`config.mk`:
```
export PLATFORM = asap7
export DESIGN_NAME = lock_access_ctrl_flat
export DESIGN_NICKNAME = d
export VERILOG_FILES = /design/src/rtl/lock_access_ctrl_if.sv /design/src/rtl/lock_access_ctrl.sv /design/src/flat_wrapper.sv
export SDC_FILE = /design/constraint.sdc
export NUM_CORES = 1
export LEC_CHECK = 0
export BUFFER_PORTS_ARGS = -buffer_cell BUFx2_ASAP7_75t_R
export CORE_AREA = 1.5 1.5 9.8 10
export CORNER = TC
export CTS_CLUSTER_DIAMETER = 40
export DETAILED_ROUTE_END_ITERATION = 7
export DIE_AREA = 0 0 11.3 11.5
export GPL_TIMING_DRIVEN = 0
export HOLD_SLACK_MARGIN = 12.0
export SYNTH_ARGS = -nofsm -noshare
export SYNTH_HDL_FRONTEND = slang
export SYNTH_SLANG_ARGS = --single-unit
```
`constraint.sdc`:
```
# times in ps, capacitances in fF
create_clock -name clk -period 460 [get_ports clk]
set_clock_uncertainty 15 [all_clocks]
set_input_delay 23 -clock clk [delete_from_list [all_inputs] [get_ports clk]]
set_output_delay 23 -clock clk [all_outputs]
set_load 5 [all_outputs]
```
`src/rtl/lock_access_ctrl_if.sv`:
```
// rtl/lock_access_ctrl_if.sv - keypad, password-update and status signal bundle for the lock controller
interface lock_access_ctrl_if #(
    parameter int DIGITS = 3
);
    logic                  digit_valid;
    logic [3:0]            digit;
    logic                  enter;
    logic                  clear;
    logic                  set_req;
    logic [4*DIGITS-1:0]   new_pass;
    logic                  access;
    logic                  alarm;
    logic                  lockout;
    logic [1:0]            fail_cnt;
    logic [1:0]            digit_cnt;
    logic                  pass_updated;

    modport master (
        output digit_valid, digit, enter, clear, set_req, new_pass,
        input  access, alarm, lockout, fail_cnt, digit_cnt, pass_updated
    );

    modport slave (
        input  digit_valid, digit, enter, clear, set_req, new_pass,
        output access, alarm, lockout, fail_cnt, digit_cnt, pass_updated
    );
endinterface

```
`src/rtl/lock_access_ctrl.sv`:
```
// rtl/lock_access_ctrl.sv - keypad entry/check/open/lockout FSM; ALARM_LATCH_EN keeps alarm set after lockout
module lock_access_ctrl #(
    parameter int          DIGITS       = 3,
    parameter int          MAX_FAIL     = 3,
    parameter int          OPEN_CYCLES  = 16,
    parameter int          LOCK_CYCLES  = 64,
    parameter logic [11:0] DEFAULT_PASS = 12'h000
) (
    input  logic                clk,
    input  logic                Reset,
    lock_access_ctrl_if.slave   bus
);
    localparam int PW = 4 * DIGITS;
    localparam int TW = $clog2(OPEN_CYCLES > LOCK_CYCLES ? OPEN_CYCLES : LOCK_CYCLES);

    typedef enum logic [2:0] {
        S_IDLE,
        S_ENTRY,
        S_CHECK,
        S_OPEN,
        S_LOCKOUT
    } state_t;

    state_t          state;
    logic [PW-1:0]   entry_buf;
    logic [PW-1:0]   stored_pass;
    logic [TW-1:0]   timer;
    logic [1:0]      digit_cnt;
    logic [1:0]      fail_cnt;
    logic            access;
    logic            alarm;
    logic            lockout;
    logic            pass_updated;
    logic            match;

    // Short entries never match, even if the partial buffer happens to equal the password.
    assign match = (digit_cnt == 2'(DIGITS)) && (entry_buf == stored_pass);

    always_ff @(posedge clk) begin
        if (Reset) begin
            state        <= S_IDLE;
            entry_buf    <= '0;
            stored_pass  <= PW'(DEFAULT_PASS);
            timer        <= '0;
            digit_cnt    <= '0;
            fail_cnt     <= '0;
            access       <= 1'b0;
            alarm        <= 1'b0;
            lockout      <= 1'b0;
            pass_updated <= 1'b0;
        end else begin
            pass_updated <= 1'b0;
            case (state)
                S_IDLE, S_ENTRY: begin
                    if (bus.clear) begin
                        entry_buf <= '0;
                        digit_cnt <= '0;
                        state     <= S_IDLE;
                    end else if (bus.enter) begin
                        state <= S_CHECK;
                    end else if (bus.digit_valid && (digit_cnt < 2'(DIGITS))) begin
                        entry_buf <= {entry_buf[PW-5:0], bus.digit};
                        digit_cnt <= digit_cnt + 2'd1;
                        state     <= S_ENTRY;
                    end
                end
                S_CHECK: begin
                    entry_buf <= '0;
                    digit_cnt <= '0;
                    if (match) begin
                        state    <= S_OPEN;
                        fail_cnt <= '0;
                        access   <= 1'b1;
                        timer    <= TW'(OPEN_CYCLES - 1);
                    end else if ((int'(fail_cnt) + 1) < MAX_FAIL) begin
                        state    <= S_IDLE;
                        fail_cnt <= fail_cnt + 2'd1;
                    end else begin
                        state    <= S_LOCKOUT;
                        fail_cnt <= 2'(MAX_FAIL);
                        alarm    <= 1'b1;
                        lockout  <= 1'b1;
                        timer    <= TW'(LOCK_CYCLES - 1);
                    end
                end
                S_OPEN: begin
                    // Password change and early relock are independent and may land together.
                    if (bus.set_req) begin
                        stored_pass  <= bus.new_pass;
                        pass_updated <= 1'b1;
                    end
                    if (bus.enter || (timer == '0)) begin
                        state  <= S_IDLE;
                        access <= 1'b0;
                    end else begin
                        timer <= timer - TW'(1);
                    end
                end
                S_LOCKOUT: begin
                    if (timer == '0) begin
                        state    <= S_IDLE;
                        lockout  <= 1'b0;
                        fail_cnt <= '0;
`ifdef ALARM_LATCH_EN
                        alarm    <= 1'b1;
`else
                        alarm    <= 1'b0;
`endif
                    end else begin
                        timer <= timer - TW'(1);
                    end
                end
                default: state <= S_IDLE;
            endcase
        end
    end

    assign bus.access       = access;
    assign bus.alarm        = alarm;
    assign bus.lockout      = lockout;
    assign bus.fail_cnt     = fail_cnt;
    assign bus.digit_cnt    = digit_cnt;
    assign bus.pass_updated = pass_updated;
endmodule

```
`src/flat_wrapper.sv`:
```
// flat-port wrapper written by rule: the top's interface ports become plain ports
module lock_access_ctrl_flat 
#(
    parameter int          DIGITS       = 3,
    parameter int          MAX_FAIL     = 3,
    parameter int          OPEN_CYCLES  = 16,
    parameter int          LOCK_CYCLES  = 64,
    parameter logic [11:0] DEFAULT_PASS = 12'h000
)
  (clk, Reset, bus_digit_valid, bus_digit, bus_enter, bus_clear, bus_set_req, bus_new_pass, bus_access, bus_alarm, bus_lockout, bus_fail_cnt, bus_digit_cnt, bus_pass_updated);
  lock_access_ctrl_if #(.DIGITS(DIGITS)) bus_i ();
  input  logic clk;
  input  logic Reset;
  input wire logic [$bits(bus_i.digit_valid)-1:0] bus_digit_valid;
  input wire logic [$bits(bus_i.digit)-1:0] bus_digit;
  input wire logic [$bits(bus_i.enter)-1:0] bus_enter;
  input wire logic [$bits(bus_i.clear)-1:0] bus_clear;
  input wire logic [$bits(bus_i.set_req)-1:0] bus_set_req;
  input wire logic [$bits(bus_i.new_pass)-1:0] bus_new_pass;
  output wire logic [$bits(bus_i.access)-1:0] bus_access;
  output wire logic [$bits(bus_i.alarm)-1:0] bus_alarm;
  output wire logic [$bits(bus_i.lockout)-1:0] bus_lockout;
  output wire logic [$bits(bus_i.fail_cnt)-1:0] bus_fail_cnt;
  output wire logic [$bits(bus_i.digit_cnt)-1:0] bus_digit_cnt;
  output wire logic [$bits(bus_i.pass_updated)-1:0] bus_pass_updated;
  assign bus_i.digit_valid = bus_digit_valid;
  assign bus_i.digit = bus_digit;
  assign bus_i.enter = bus_enter;
  assign bus_i.clear = bus_clear;
  assign bus_i.set_req = bus_set_req;
  assign bus_i.new_pass = bus_new_pass;
  assign bus_access = bus_i.access;
  assign bus_alarm = bus_i.alarm;
  assign bus_lockout = bus_i.lockout;
  assign bus_fail_cnt = bus_i.fail_cnt;
  assign bus_digit_cnt = bus_i.digit_cnt;
  assign bus_pass_updated = bus_i.pass_updated;
  lock_access_ctrl #(.DIGITS(DIGITS), .MAX_FAIL(MAX_FAIL), .OPEN_CYCLES(OPEN_CYCLES), .LOCK_CYCLES(LOCK_CYCLES), .DEFAULT_PASS(DEFAULT_PASS)) u_core (.clk(clk), .Reset(Reset), .bus(bus_i));
endmodule
```
`asap7_excerpts/config.mk`:
```
# Some lines of asap7/config.mk
# A value set with ?= is a default, which the design's own settings replace.
export DONT_USE_CELLS          = *x1p*_ASAP7* *xp*_ASAP7*
export DONT_USE_CELLS          += SDF* ICG*
export IO_PLACER_H             ?= M4
export IO_PLACER_V             ?= M5
export MIN_ROUTING_LAYER       ?= M2
export MIN_CLK_ROUTING_LAYER   ?= M4
export MAX_ROUTING_LAYER       ?= M7
```
`asap7_excerpts/tech.lef`:
```
# Some lines of asap7/lef/asap7_tech_1x_201209.lef
LAYER M2
  TYPE ROUTING ;
  DIRECTION HORIZONTAL ;
  WIDTH 0.018 ;
  PITCH 0.045 0.036 ;
END M2
LAYER M3
  TYPE ROUTING ;
  DIRECTION VERTICAL ;
  PITCH 0.036 ;
  WIDTH 0.018 ;
END M3
LAYER M4
  TYPE ROUTING ;
  DIRECTION HORIZONTAL ;
  PITCH 0.048 ;
  WIDTH 0.024 ;
END M4
LAYER M5
  TYPE ROUTING ;
  DIRECTION VERTICAL ;
  PITCH 0.048 ;
  WIDTH 0.024 ;
END M5
LAYER M6
  TYPE ROUTING ;
  DIRECTION HORIZONTAL ;
  PITCH 0.064 ;
  WIDTH 0.032 ;
END M6
LAYER M7
  TYPE ROUTING ;
  DIRECTION VERTICAL ;
  PITCH 0.064 ;
  WIDTH 0.032 ;
  TYPE ROUTING ;
  DIRECTION VERTICAL ;
END M7
# Some lines of asap7/lef/asap7sc7p5t_28_R_1x_220121a.lef
SITE asap7sc7p5t
  CLASS CORE ;
  SIZE 0.054 BY 0.270 ;
END asap7sc7p5t
```
`asap7_excerpts/setRC.tcl`:
```
# Some lines of asap7/setRC.tcl
# kohm/um and fF/um, for estimates until the routed wires are extracted.
set_layer_rc -layer M2 -resistance 4.62311E-02 -capacitance 1.84542E-01
set_layer_rc -layer M3 -resistance 3.63251E-02 -capacitance 1.53955E-01
set_layer_rc -layer M4 -resistance 2.03083E-02 -capacitance 1.89434E-01
set_layer_rc -layer M5 -resistance 1.93005E-02 -capacitance 1.71593E-01
set_layer_rc -layer M6 -resistance 1.18619E-02 -capacitance 1.76146E-01
set_layer_rc -layer M7 -resistance 1.25311E-02 -capacitance 1.47030E-01
set_wire_rc -signal -resistance 3.23151E-02 -capacitance 1.73323E-01
set_wire_rc -clock -resistance 5.13971E-02 -capacitance 1.44549E-01
```
`asap7_excerpts/cells.lib`:
```
/* An excerpt, not the whole library; the values are those that the flow read. It holds, for a
   selection of cell families, the type with the most instances after synthesis (run 1). It also
   covers part of the worst setup path after layout (run 1). Some of that path's arcs have their
   delay table, in full. Further tables are examples, with their first few index points only. All
   files have the units and conditions of the first. Everything else is left out. */
/* asap7/lib/NLDM/asap7sc7p5t_INVBUF_RVT_TT_nldm_220122.lib.gz */
library (asap7sc7p5t_INVBUF_RVT_TT_nldm_211120) {
  delay_model : table_lookup;
  capacitive_load_unit (1,ff);
  leakage_power_unit : "1pW";
  time_unit : "1ps";
  voltage_unit : "1V";
  nom_temperature : 25;
  nom_voltage : 0.7;
  operating_conditions (PVT_0P7V_25C) {
    process : 1;
    temperature : 25;
    voltage : 0.7;
  }
  cell (INVx1_ASAP7_75t_R) {
    area : 0.04374;
    leakage_power () {
      value : 51.1588;
    }
    pin (Y) {
      direction : output;
      function : "!A";
    }
    pin (A) {
      direction : input;
      capacitance : 0.619928;
    }
  }
}
/* asap7/lib/NLDM/asap7sc7p5t_SEQ_RVT_TT_nldm_220123.lib */
library (asap7sc7p5t_SEQ_RVT_TT_nldm_220123) {
  lu_table_template (delay_template_7x7) {
    variable_1 : input_net_transition;
    variable_2 : total_output_net_capacitance;
  }
  power_lut_template (passive_power_template_7x1) {
    variable_1 : input_transition_time;
  }
  cell (DFFHQNx1_ASAP7_75t_R) {
    area : 0.2916;
    leakage_power () {
      value : 229.737;
    }
    pin (QN) {
      direction : output;
      function : "IQN";
      timing () {
        related_pin : "CLK";
        timing_sense : non_unate;
        timing_type : rising_edge;
        cell_rise (delay_template_7x7) {
          index_1 ("5, 10, 20, 40, 80, 160, 320");
          index_2 ("0.72, 1.44, 2.88, 5.76, 11.52, 23.04, 46.08");
          values ( \
            "46.8856, 51.7585, 59.6949, 73.0025, 96.6372, 142.289, 233.065", \
            "48.6113, 53.4897, 61.4278, 74.7336, 98.3684, 144.016, 234.801", \
            "51.8696, 56.7494, 64.6866, 77.9935, 101.628, 147.28, 238.056", \
            "57.2704, 62.1524, 70.0953, 83.3979, 107.046, 152.682, 243.462", \
            "64.7174, 69.5804, 77.5282, 90.8352, 114.478, 160.117, 250.894", \
            "74.8327, 79.7006, 87.6505, 100.964, 124.6, 170.263, 261.046", \
            "88.0252, 92.9301, 100.866, 114.184, 137.832, 183.475, 274.383" \
          );
        }
      }
    }
    pin (CLK) {
      direction : input;
      capacitance : 0.474736;
      internal_power () {
        when : "(!D * !QN)";
        fall_power (passive_power_template_7x1) {
          index_1 ("5, 10, 20");
          values ( \
            "0.573837, 0.570405, 0.564506" \
          );
        }
      }
    }
    pin (D) {
      direction : input;
      capacitance : 0.558822;
    }
    ff (IQN,IQNN) {
      clocked_on : "CLK";
      next_state : "!D";
    }
  }
}
/* asap7/lib/NLDM/asap7sc7p5t_SIMPLE_RVT_TT_nldm_211120.lib.gz */
library (asap7sc7p5t_SIMPLE_RVT_TT_nldm_211120) {
  lu_table_template (delay_template_7x7_x1) {
    variable_1 : input_net_transition;
    variable_2 : total_output_net_capacitance;
  }
  power_lut_template (power_template_7x7_x1) {
    variable_1 : input_transition_time;
    variable_2 : total_output_net_capacitance;
  }
  cell (AND2x2_ASAP7_75t_R) {
    area : 0.08748;
    leakage_power () {
      value : 149.786;
    }
    pin (Y) {
      direction : output;
      function : "(A * B)";
      internal_power () {
        related_pin : "B";
        rise_power (power_template_7x7_x1) {
          index_1 ("5, 10, 20");
          index_2 ("1.44, 2.88");
          values ( \
            "0.175097, 0.183024", \
            "0.171715, 0.179555", \
            "0.165623, 0.170173" \
          );
        }
      }
    }
    pin (A) {
      direction : input;
      capacitance : 0.483326;
    }
    pin (B) {
      direction : input;
      capacitance : 0.526322;
    }
  }
  cell (AND3x1_ASAP7_75t_R) {
    area : 0.08748;
    pin (Y) {
      direction : output;
      function : "(A * B * C)";
      timing () {
        related_pin : "C";
        timing_sense : positive_unate;
        timing_type : combinational;
        cell_fall (delay_template_7x7_x1) {
          index_1 ("5, 10, 20, 40, 80, 160, 320");
          index_2 ("0.72, 1.44, 2.88, 5.76, 11.52, 23.04, 46.08");
          values ( \
            "15.2217, 17.9227, 22.8361, 32.3047, 51.0386, 88.4037, 163.031", \
            "17.0598, 19.7513, 24.6789, 34.1354, 52.8242, 90.1979, 164.866", \
            "20.4921, 23.1757, 28.1149, 37.596, 56.3429, 93.7186, 168.351", \
            "25.9776, 28.7748, 33.8401, 43.3522, 62.1222, 99.5001, 174.129", \
            "33.5416, 36.483, 41.5734, 51.1135, 69.9449, 107.366, 182.001", \
            "43.6568, 46.8735, 52.1871, 61.8455, 80.6515, 118.115, 192.813", \
            "57.1916, 60.8755, 66.6782, 76.5294, 95.3139, 132.64, 207.373" \
          );
        }
      }
    }
    pin (A) {
      direction : input;
      capacitance : 0.589755;
    }
    pin (B) {
      direction : input;
      capacitance : 0.553015;
    }
    pin (C) {
      direction : input;
      capacitance : 0.55229;
    }
  }
}
```
======== Use of the excerpt's cells after synthesis (run 1) ========
instances and area
  cell                           number  area (um2)
  DFFHQNx1                       40      11.664
  INVx1                          28      1.225
  AND2x2                         17      1.487
  AND3x1                         10      0.875
  types not in the excerpt (28)  132     14.638
  all cells                      227     29.889

======== Worst setup path after layout (run 1), arc by arc ========
Loads are pin plus wire capacitance. Wire resistance can move a delay away from a plain table lookup.
launch
  kind .................................... flip-flop to flip-flop
  launch clock arrival .................... 54.4 ps
arcs
  cell      arc        edge in and out  wire delay to the input (ps)  input slew (ps)  fanout  output load (fF)  cell delay (ps)
  DFFHQNx1  CLK -> QN  rise -> rise     0.0                           37.5             5       4.36              75.9
  INVx2     A -> Y     rise -> fall     0.7                           51.4             8       5.60              25.8
  AND3x1    C -> Y     fall -> fall     0.7                           31.1             1       0.63              23.2
  BUFx2     A -> Y     fall -> fall     0.1                           8.2              9       7.13              29.4
  NAND2x1   B -> Y     fall -> rise     1.8                           30.7             10      9.79              53.6
  BUFx2     A -> Y     rise -> rise     0.4                           96.8             10      6.75              48.4
  OA211x2   A2 -> Y    rise -> rise     1.1                           36.1             1       0.60              32.1
  BUFx2     A -> Y     rise -> rise     0.0                           10.9             1       0.64              17.4
end of the path
  arrival ................................. 365.0 ps
  data required time ...................... 488.6 ps
  setup slack ............................. 123.6 ps

==> impl_metrics.tcl, run 1 <==
set metrics [dict create \
    status "finished clean" \
    dpl.hpwl_um 425 \
    initial_core_util_pct 43.2 \
    ir_drop_mv 1.14 \
    ioPinCount 30 \
    min_period_ps 336 \
    worstPathCellList "INVx2 > AND3x1 > BUFx2 > NAND2x1 > BUFx2 > OA211x2 > BUFx2" \
    r2r_cells 7 \
    layout_common_cells "BUFx2, DFFHQNx1, INVx1" \
    rsz0062_at_grt "false" \
    groute.usage.overall_pct 5.70 \
    drc 0 \
    cts_buffers 5 \
    holdWs_ps 13.9 \
    path_max_fanout 10 \
    dp_slack_ps 145 \
    drv_slew 0 \
    via_count 2316 \
    die_x_um 11.3 \
    min_from "bus_digit_valid" \
    synth_comb_area_leader "compound AO/OA/AOI/OAI gates" \
    n_antenna_cell 0 \
    wl_um 597 \
    io_buffers 28 \
    yosys_most_used_dff "DFFHQNx1" \
    cts-htree-levels 2 \
    cap_violations 0 \
    fin_area_sq_um 38.5 \
    min_path_type "in2reg" \
    dr_wl_m4_um 37 \
    cts_tree "built" \
    final_common_cell "BUFx2" \
    clock_latency_ps 56 \
    mappedNetlistArea_sq_um 29.9 \
    slowest_stage "DFFHQNx1" \
    fmax_ghz 2.97 \
    avgSynthCellArea_sq_um 0.132 \
    p_leak_uw 0.0354 \
    synth_nets 249 \
    timing.max_slew.rel_slack_pct 69.7 \
    via_per_inst 6.09 \
    finalHoldViolCount 0 \
    grt_pass1_wl_um 972 \
    layout_setup_ws_ps 124 \
    wl_m2_um 249 \
    route.m3.wl_um 291 \
    r2r_start "u_core.state[1]" \
    ys.warnings.count 1 \
    overflow 0 \
    cp_common_cell "BUFx2" \
    synthXorXnorAreaFrac_pct 2.15 \
    grt_max_degree 13 \
    hold_depth 6 \
    critPathArrivalTime_ps 365 \
    drt_iter0_drc 60 \
    grt_util_m4_pct 2.01 \
    wl_per_cell_um 1.57 \
    ys_seq_area_share_pct 39.0 \
    path_clk_slew_ps 37 \
    cp-end-kind "register" \
    crit_type "reg2reg" \
    top_usage_layer "M2" \
    period_share_pct 73.1 \
    cp.required_ps 489 \
    r2r-end "u_core.stored_pass[2]" \
    yosys.area_share.adder_pct 0 \
    synthSimpleGateAreaFrac_pct 22.5 \
    clock-root-buffer "BUFx2" \
    critPathLaunchType "register" \
    fp.dieArea_sq_um 130 \
    dpl-instance-area_sq_um 33.7 \
    synth_compound_area_share_pct 28.4 \
    drt_pass1_iterations 3 \
    ys_types 32 \
    grt_pass1_vias 2192 \
    die_h_um 11.5 \
    async_flop_share_pct 0 \
    areaGrowthSynthToFinish_pct 28.7 \
    nets 339 \
    cpLargestDelayFamily "buffers and inverters" \
    whs_endpoint "u_core.state[2]" \
    gr-usage-m2_pct 12.7 \
    fin_tns_setup_ps 0 \
    post_route_cells_drive_above_1_share_pct 48.1 \
    synth_cells 227 \
    ant_nets 0 \
    ff2ff_setup_slack_ps 124 \
    num_rows 31 \
    cts_sinks 40 \
    use_m3_pct 11.4 \
    tightestPinTransition_ps 96.9 \
    cp_slowest_stage_delay_ps 76 \
    setup_violations 0 \
    gp_routability_congestion 0.546 \
    core_sq_um 69.2 \
    ys_seq_elements 40 \
    clk_path_buf_depth 2 \
    power.density_mw_per_mm2 5130 \
    worst-path-buf-inv 4 \
]
## power by group
| part | leakage, uW | internal [uW] | switching [uW] | total, uW |
|---|---|---|---|---|
| Combinational | 0.0258 | 16.4 | 15.6 | 32.0 |
| Clock | 0.000793 | 23.2 | 35.0 | 58.2 |
| Sequential | 0.00879 | 105 | 2.39 | 107 |
## worst reg2reg max path: cells and delay by family (launching register included)
kind	cells	stage delay [ps]
AO/OA/AOI/OAI	1	33
buffers and inverters	4	122
flip-flops	1	76
AND/OR/NAND/NOR	2	79
## worst max path at each step
stage	from	endpoint	slack (ps)	depth (start not counted)
after global placement	u_core.state[1]	u_core.stored_pass[2]	144	6
final	u_core.state[1]	u_core.stored_pass[2]	124	7
after detailed placement	u_core.state[1]	u_core.stored_pass[2]	145	6
after floorplan	u_core.entry_buf[3]	u_core.state[1]	157	6
after global routing	u_core.state[1]	u_core.stored_pass[10]	113	7
after CTS	u_core.state[1]	u_core.stored_pass[2]	126	7
## stage by stage
step           util [%]  instances  power [uW]
3_5_place_dp       48.8        317         137
2_1_floorplan         -        227         131
3_3_place_gp       48.8        317         137
4_1_cts            55.0        374         197
5_1_grt            55.6        380         203
6_report           55.6        380         197
## routing by layer
metal | part of all wire, % | up-vias
M2 | 42 | 1240
M3 | 49 | 85
M4 | 6.2 | 22
M1 | - | 969
M7 | 0 | -
M6 | 0 | 0
M5 | 3.0 | 0
## sequential cells by signal, summed over array words and instances (netlist names)
| name | cells |
|---|---|
| u_core.bus.alarm | 1 |
| u_core.entry_buf | 12 |
| u_core.state | 3 |
| u_core.bus.access | 1 |
| u_core.stored_pass | 12 |
| u_core.bus.digit_cnt | 2 |
| u_core.bus.fail_cnt | 2 |
| u_core.bus.pass_updated | 1 |
| u_core.timer | 6 |
## cells by family after synthesis
kind of cell	after synthesis
AND/OR/NAND/NOR	72
buffers and inverters	43
AO/OA/AOI/OAI	68
flip-flops	40
XOR/XNOR	4
## timing repair
item                                   4_1_cts  5_1_grt
setup buffers                                0        0
endpoints found under the hold margin       25        6
hold buffers                                49        6
gates resized for setup                      0        0
## layout make-up
class | instances | area (sq um)
timing repair buffer | 83 | 6.05
multi-input combinational | 144 | 15.9
fill | 380 | 30.7
buffer | 13 | 1.02
tap | 62 | 1.81
sequential | 40 | 11.7
inverter | 30 | 1.34
clock inverter | 1 | 0.0729
clock buffer | 7 | 0.642
## synth_stat cells (5+ instances only)
cell | number | share of area (%)
NOR2x1 | 9 | 2.6
BUFx3 | 5 | 1.5
OAI22x1 | 15 | 7.3
AND2x2 | 17 | 5.0
DFFHQNx1 | 40 | 39
AND3x1 | 10 | 2.9
OA211x2 | 15 | 5.9
OR3x1 | 7 | 2.0
NAND2x1 | 17 | 5.0
AO21x1 | 13 | 3.8
INVx1 | 28 | 4.1
BUFx2 | 8 | 2.0
Note: power is estimated with default switching activity, not from simulation.
==> inputs of run 2 (changes only) <==
--- a/config.mk
+++ b/config.mk
@@ -13,6 +13,7 @@
 export DIE_AREA = 0 0 11.3 11.5
 export GPL_TIMING_DRIVEN = 0
 export HOLD_SLACK_MARGIN = 12.0
+export PLACE_DENSITY = 0.67
 export SYNTH_ARGS = -nofsm -noshare
 export SYNTH_HDL_FRONTEND = slang
 export SYNTH_SLANG_ARGS = --single-unit
==> constraint.sdc (replaced) <==
# times in ps, capacitances in fF
create_clock -name clk -period 270 [get_ports clk]
set_clock_uncertainty 15 [all_clocks]
set_input_delay 13.5 -clock clk [delete_from_list [all_inputs] [get_ports clk]]
set_output_delay 13.5 -clock clk [all_outputs]
set_load 5 [all_outputs]
==> run 2 against run 1 <==
Effect of this change:
- the flow now finishes with violations (setup timing)
- worst setup slack worse by 160 ps
- cell count is 8.4% higher
- combinational power increased by 110%
==> impl_metrics.tcl, run 2 (same netlist as run 1, synthesis figures left out) <==
set metrics [dict create \
    rsz0062_at_grt "true" \
    gp_routability_congestion 0.509 \
    die_h_um 11.5 \
    wl_um 647 \
    cts-htree-levels 2 \
    dpl.hpwl_um 411 \
    status "complete, but fails checks" \
    final_common_cell "BUFx2" \
    grt_pass1_vias 2406 \
    fin_cells 412 \
    io_buffers 28 \
    placed_cells 317 \
    violations "setup timing" \
    path_max_fanout 3 \
    clock_latency_ps 55 \
    tightestPinTransition_ps 54.4 \
    clock-root-buffer "BUFx2" \
    groute.usage.overall_pct 6.31 \
    ff_latch_area_sq_um 11.7 \
    critPathArrivalTime_ps 334 \
    drt_pass1_iterations 2 \
    cts_tree "built" \
    cts_sinks 40 \
    die_x_um 11.3 \
    cts_buffers 5 \
    n_antenna_cell 0 \
    path_clk_slew_ps 39 \
    grt_max_degree 13 \
    period_share_pct 114 \
    layout_setup_ws_ps -36.8 \
    core_sq_um 69.2 \
    clk_path_buf_depth 2 \
    multi_input_area_sq_um 16.1 \
    wl_per_cell_um 1.57 \
    initial_core_util_pct 43.2 \
    nFillCells 389 \
    ioPinCount 30 \
    drt_iter0_drc 52 \
    cp-end-kind "register" \
    finalHoldViolCount 0 \
    min_period_ps 307 \
    fmax_ghz 3.26 \
    top_regs "u_core.entry_buf x12, u_core.stored_pass x12, u_core.timer x6" \
    post_route_cells_drive_above_1_share_pct 54.0 \
    critPathLaunchType "register" \
    layout_common_cells "BUFx2, DFFHQNx1, BUFx3" \
    dp_slack_ps -43.8 \
    via_per_inst 6.01 \
    num_rows 31 \
    ir_drop_mv 1.81 \
    drv_slew 0 \
    overflow 0 \
    power.density_mw_per_mm2 7870 \
    cp.required_ps 297 \
    areaGrowthSynthToFinish_pct 40.1 \
    setup_violations 10 \
    grt_pass1_wl_mm 1.08 \
    crit_type "reg2reg" \
    drc 0 \
    nets 372 \
    ant_nets 0 \
    min_path_type "in2reg" \
    via_count 2477 \
    timing.max_slew.rel_slack_pct 83.0 \
    fp.dieArea_sq_um 130 \
    p_leak_uw 0.0422 \
    cap_violations 0 \
    fin_tns_setup_ps -162 \
]
## run 2: final cells by class
type / count / area share (%)
Sequential cell: 40 / 27.8
Tap cell: 62 / 4.32
Clock inverter: 2 / 0.348
Inverter: 30 / 3.24
Buffer: 13 / 3.41
Clock buffer: 5 / 0.870
Timing Repair Buffer: 116 / 21.6
Multi-Input combinational cell: 144 / 38.4
## run 2: where the power goes
part	switching, uW	internal [uW]	total [uW]
registers	2.43	178	181
clock network	58.7	22.1	80.8
logic	31.0	36.9	67.9
## run 2: stage by stage
stage | total power (uW) | instance area (sq um) | util, % | hold slack [ps]
2_1_floorplan | 224 | 30.1 | - | 0.352
3_3_place_gp | 234 | 34.0 | 49.1 | 31.5
3_5_place_dp | 234 | 34.0 | 49.1 | 31.3
4_1_cts | 328 | 41.5 | 60.0 | 14.2
5_1_grt | 338 | 41.9 | 60.6 | 15.0
6_report | 329 | 41.9 | 60.6 | 14.6
## run 2: path summary, 6_finish.rpt
check | startpoint | end | slack (ps) | depth (start not counted)
max | u_core.entry_buf[9] | u_core.state[1] | -37 | 6
min | Reset | u_core.timer[0] | 15 | 4
max reg2reg | u_core.entry_buf[9] | u_core.state[1] | -37 | 6
min reg2reg | u_core.bus.alarm | u_core.bus.alarm | 44 | 1
## run 2: critical path: stages (launching register included)
cell	delay (ps)
DFFHQNx1	65
XOR2x2	32
OR3x1	28
OR4x2	47
OR4x2	53
OA211x2	43
NOR2x2	10
## run 2: what timing repair did
action	CTS	global route
endpoints found under the hold margin	27	0
endpoints found under the setup margin	36	26
resized for setup	7	5
setup buffers	25	2
gates cloned	1	1
hold buffers	59	0
pin swaps	13	10
## run 2: metal layers
layer | wire length (um) | global-route usage, %
M2 | 265 | 14.5
M3 | 319 | 12.5
M4 | 44 | 1.91
M5 | 18 | 1.79
M6 | 0 | 0
M7 | 0 | 0
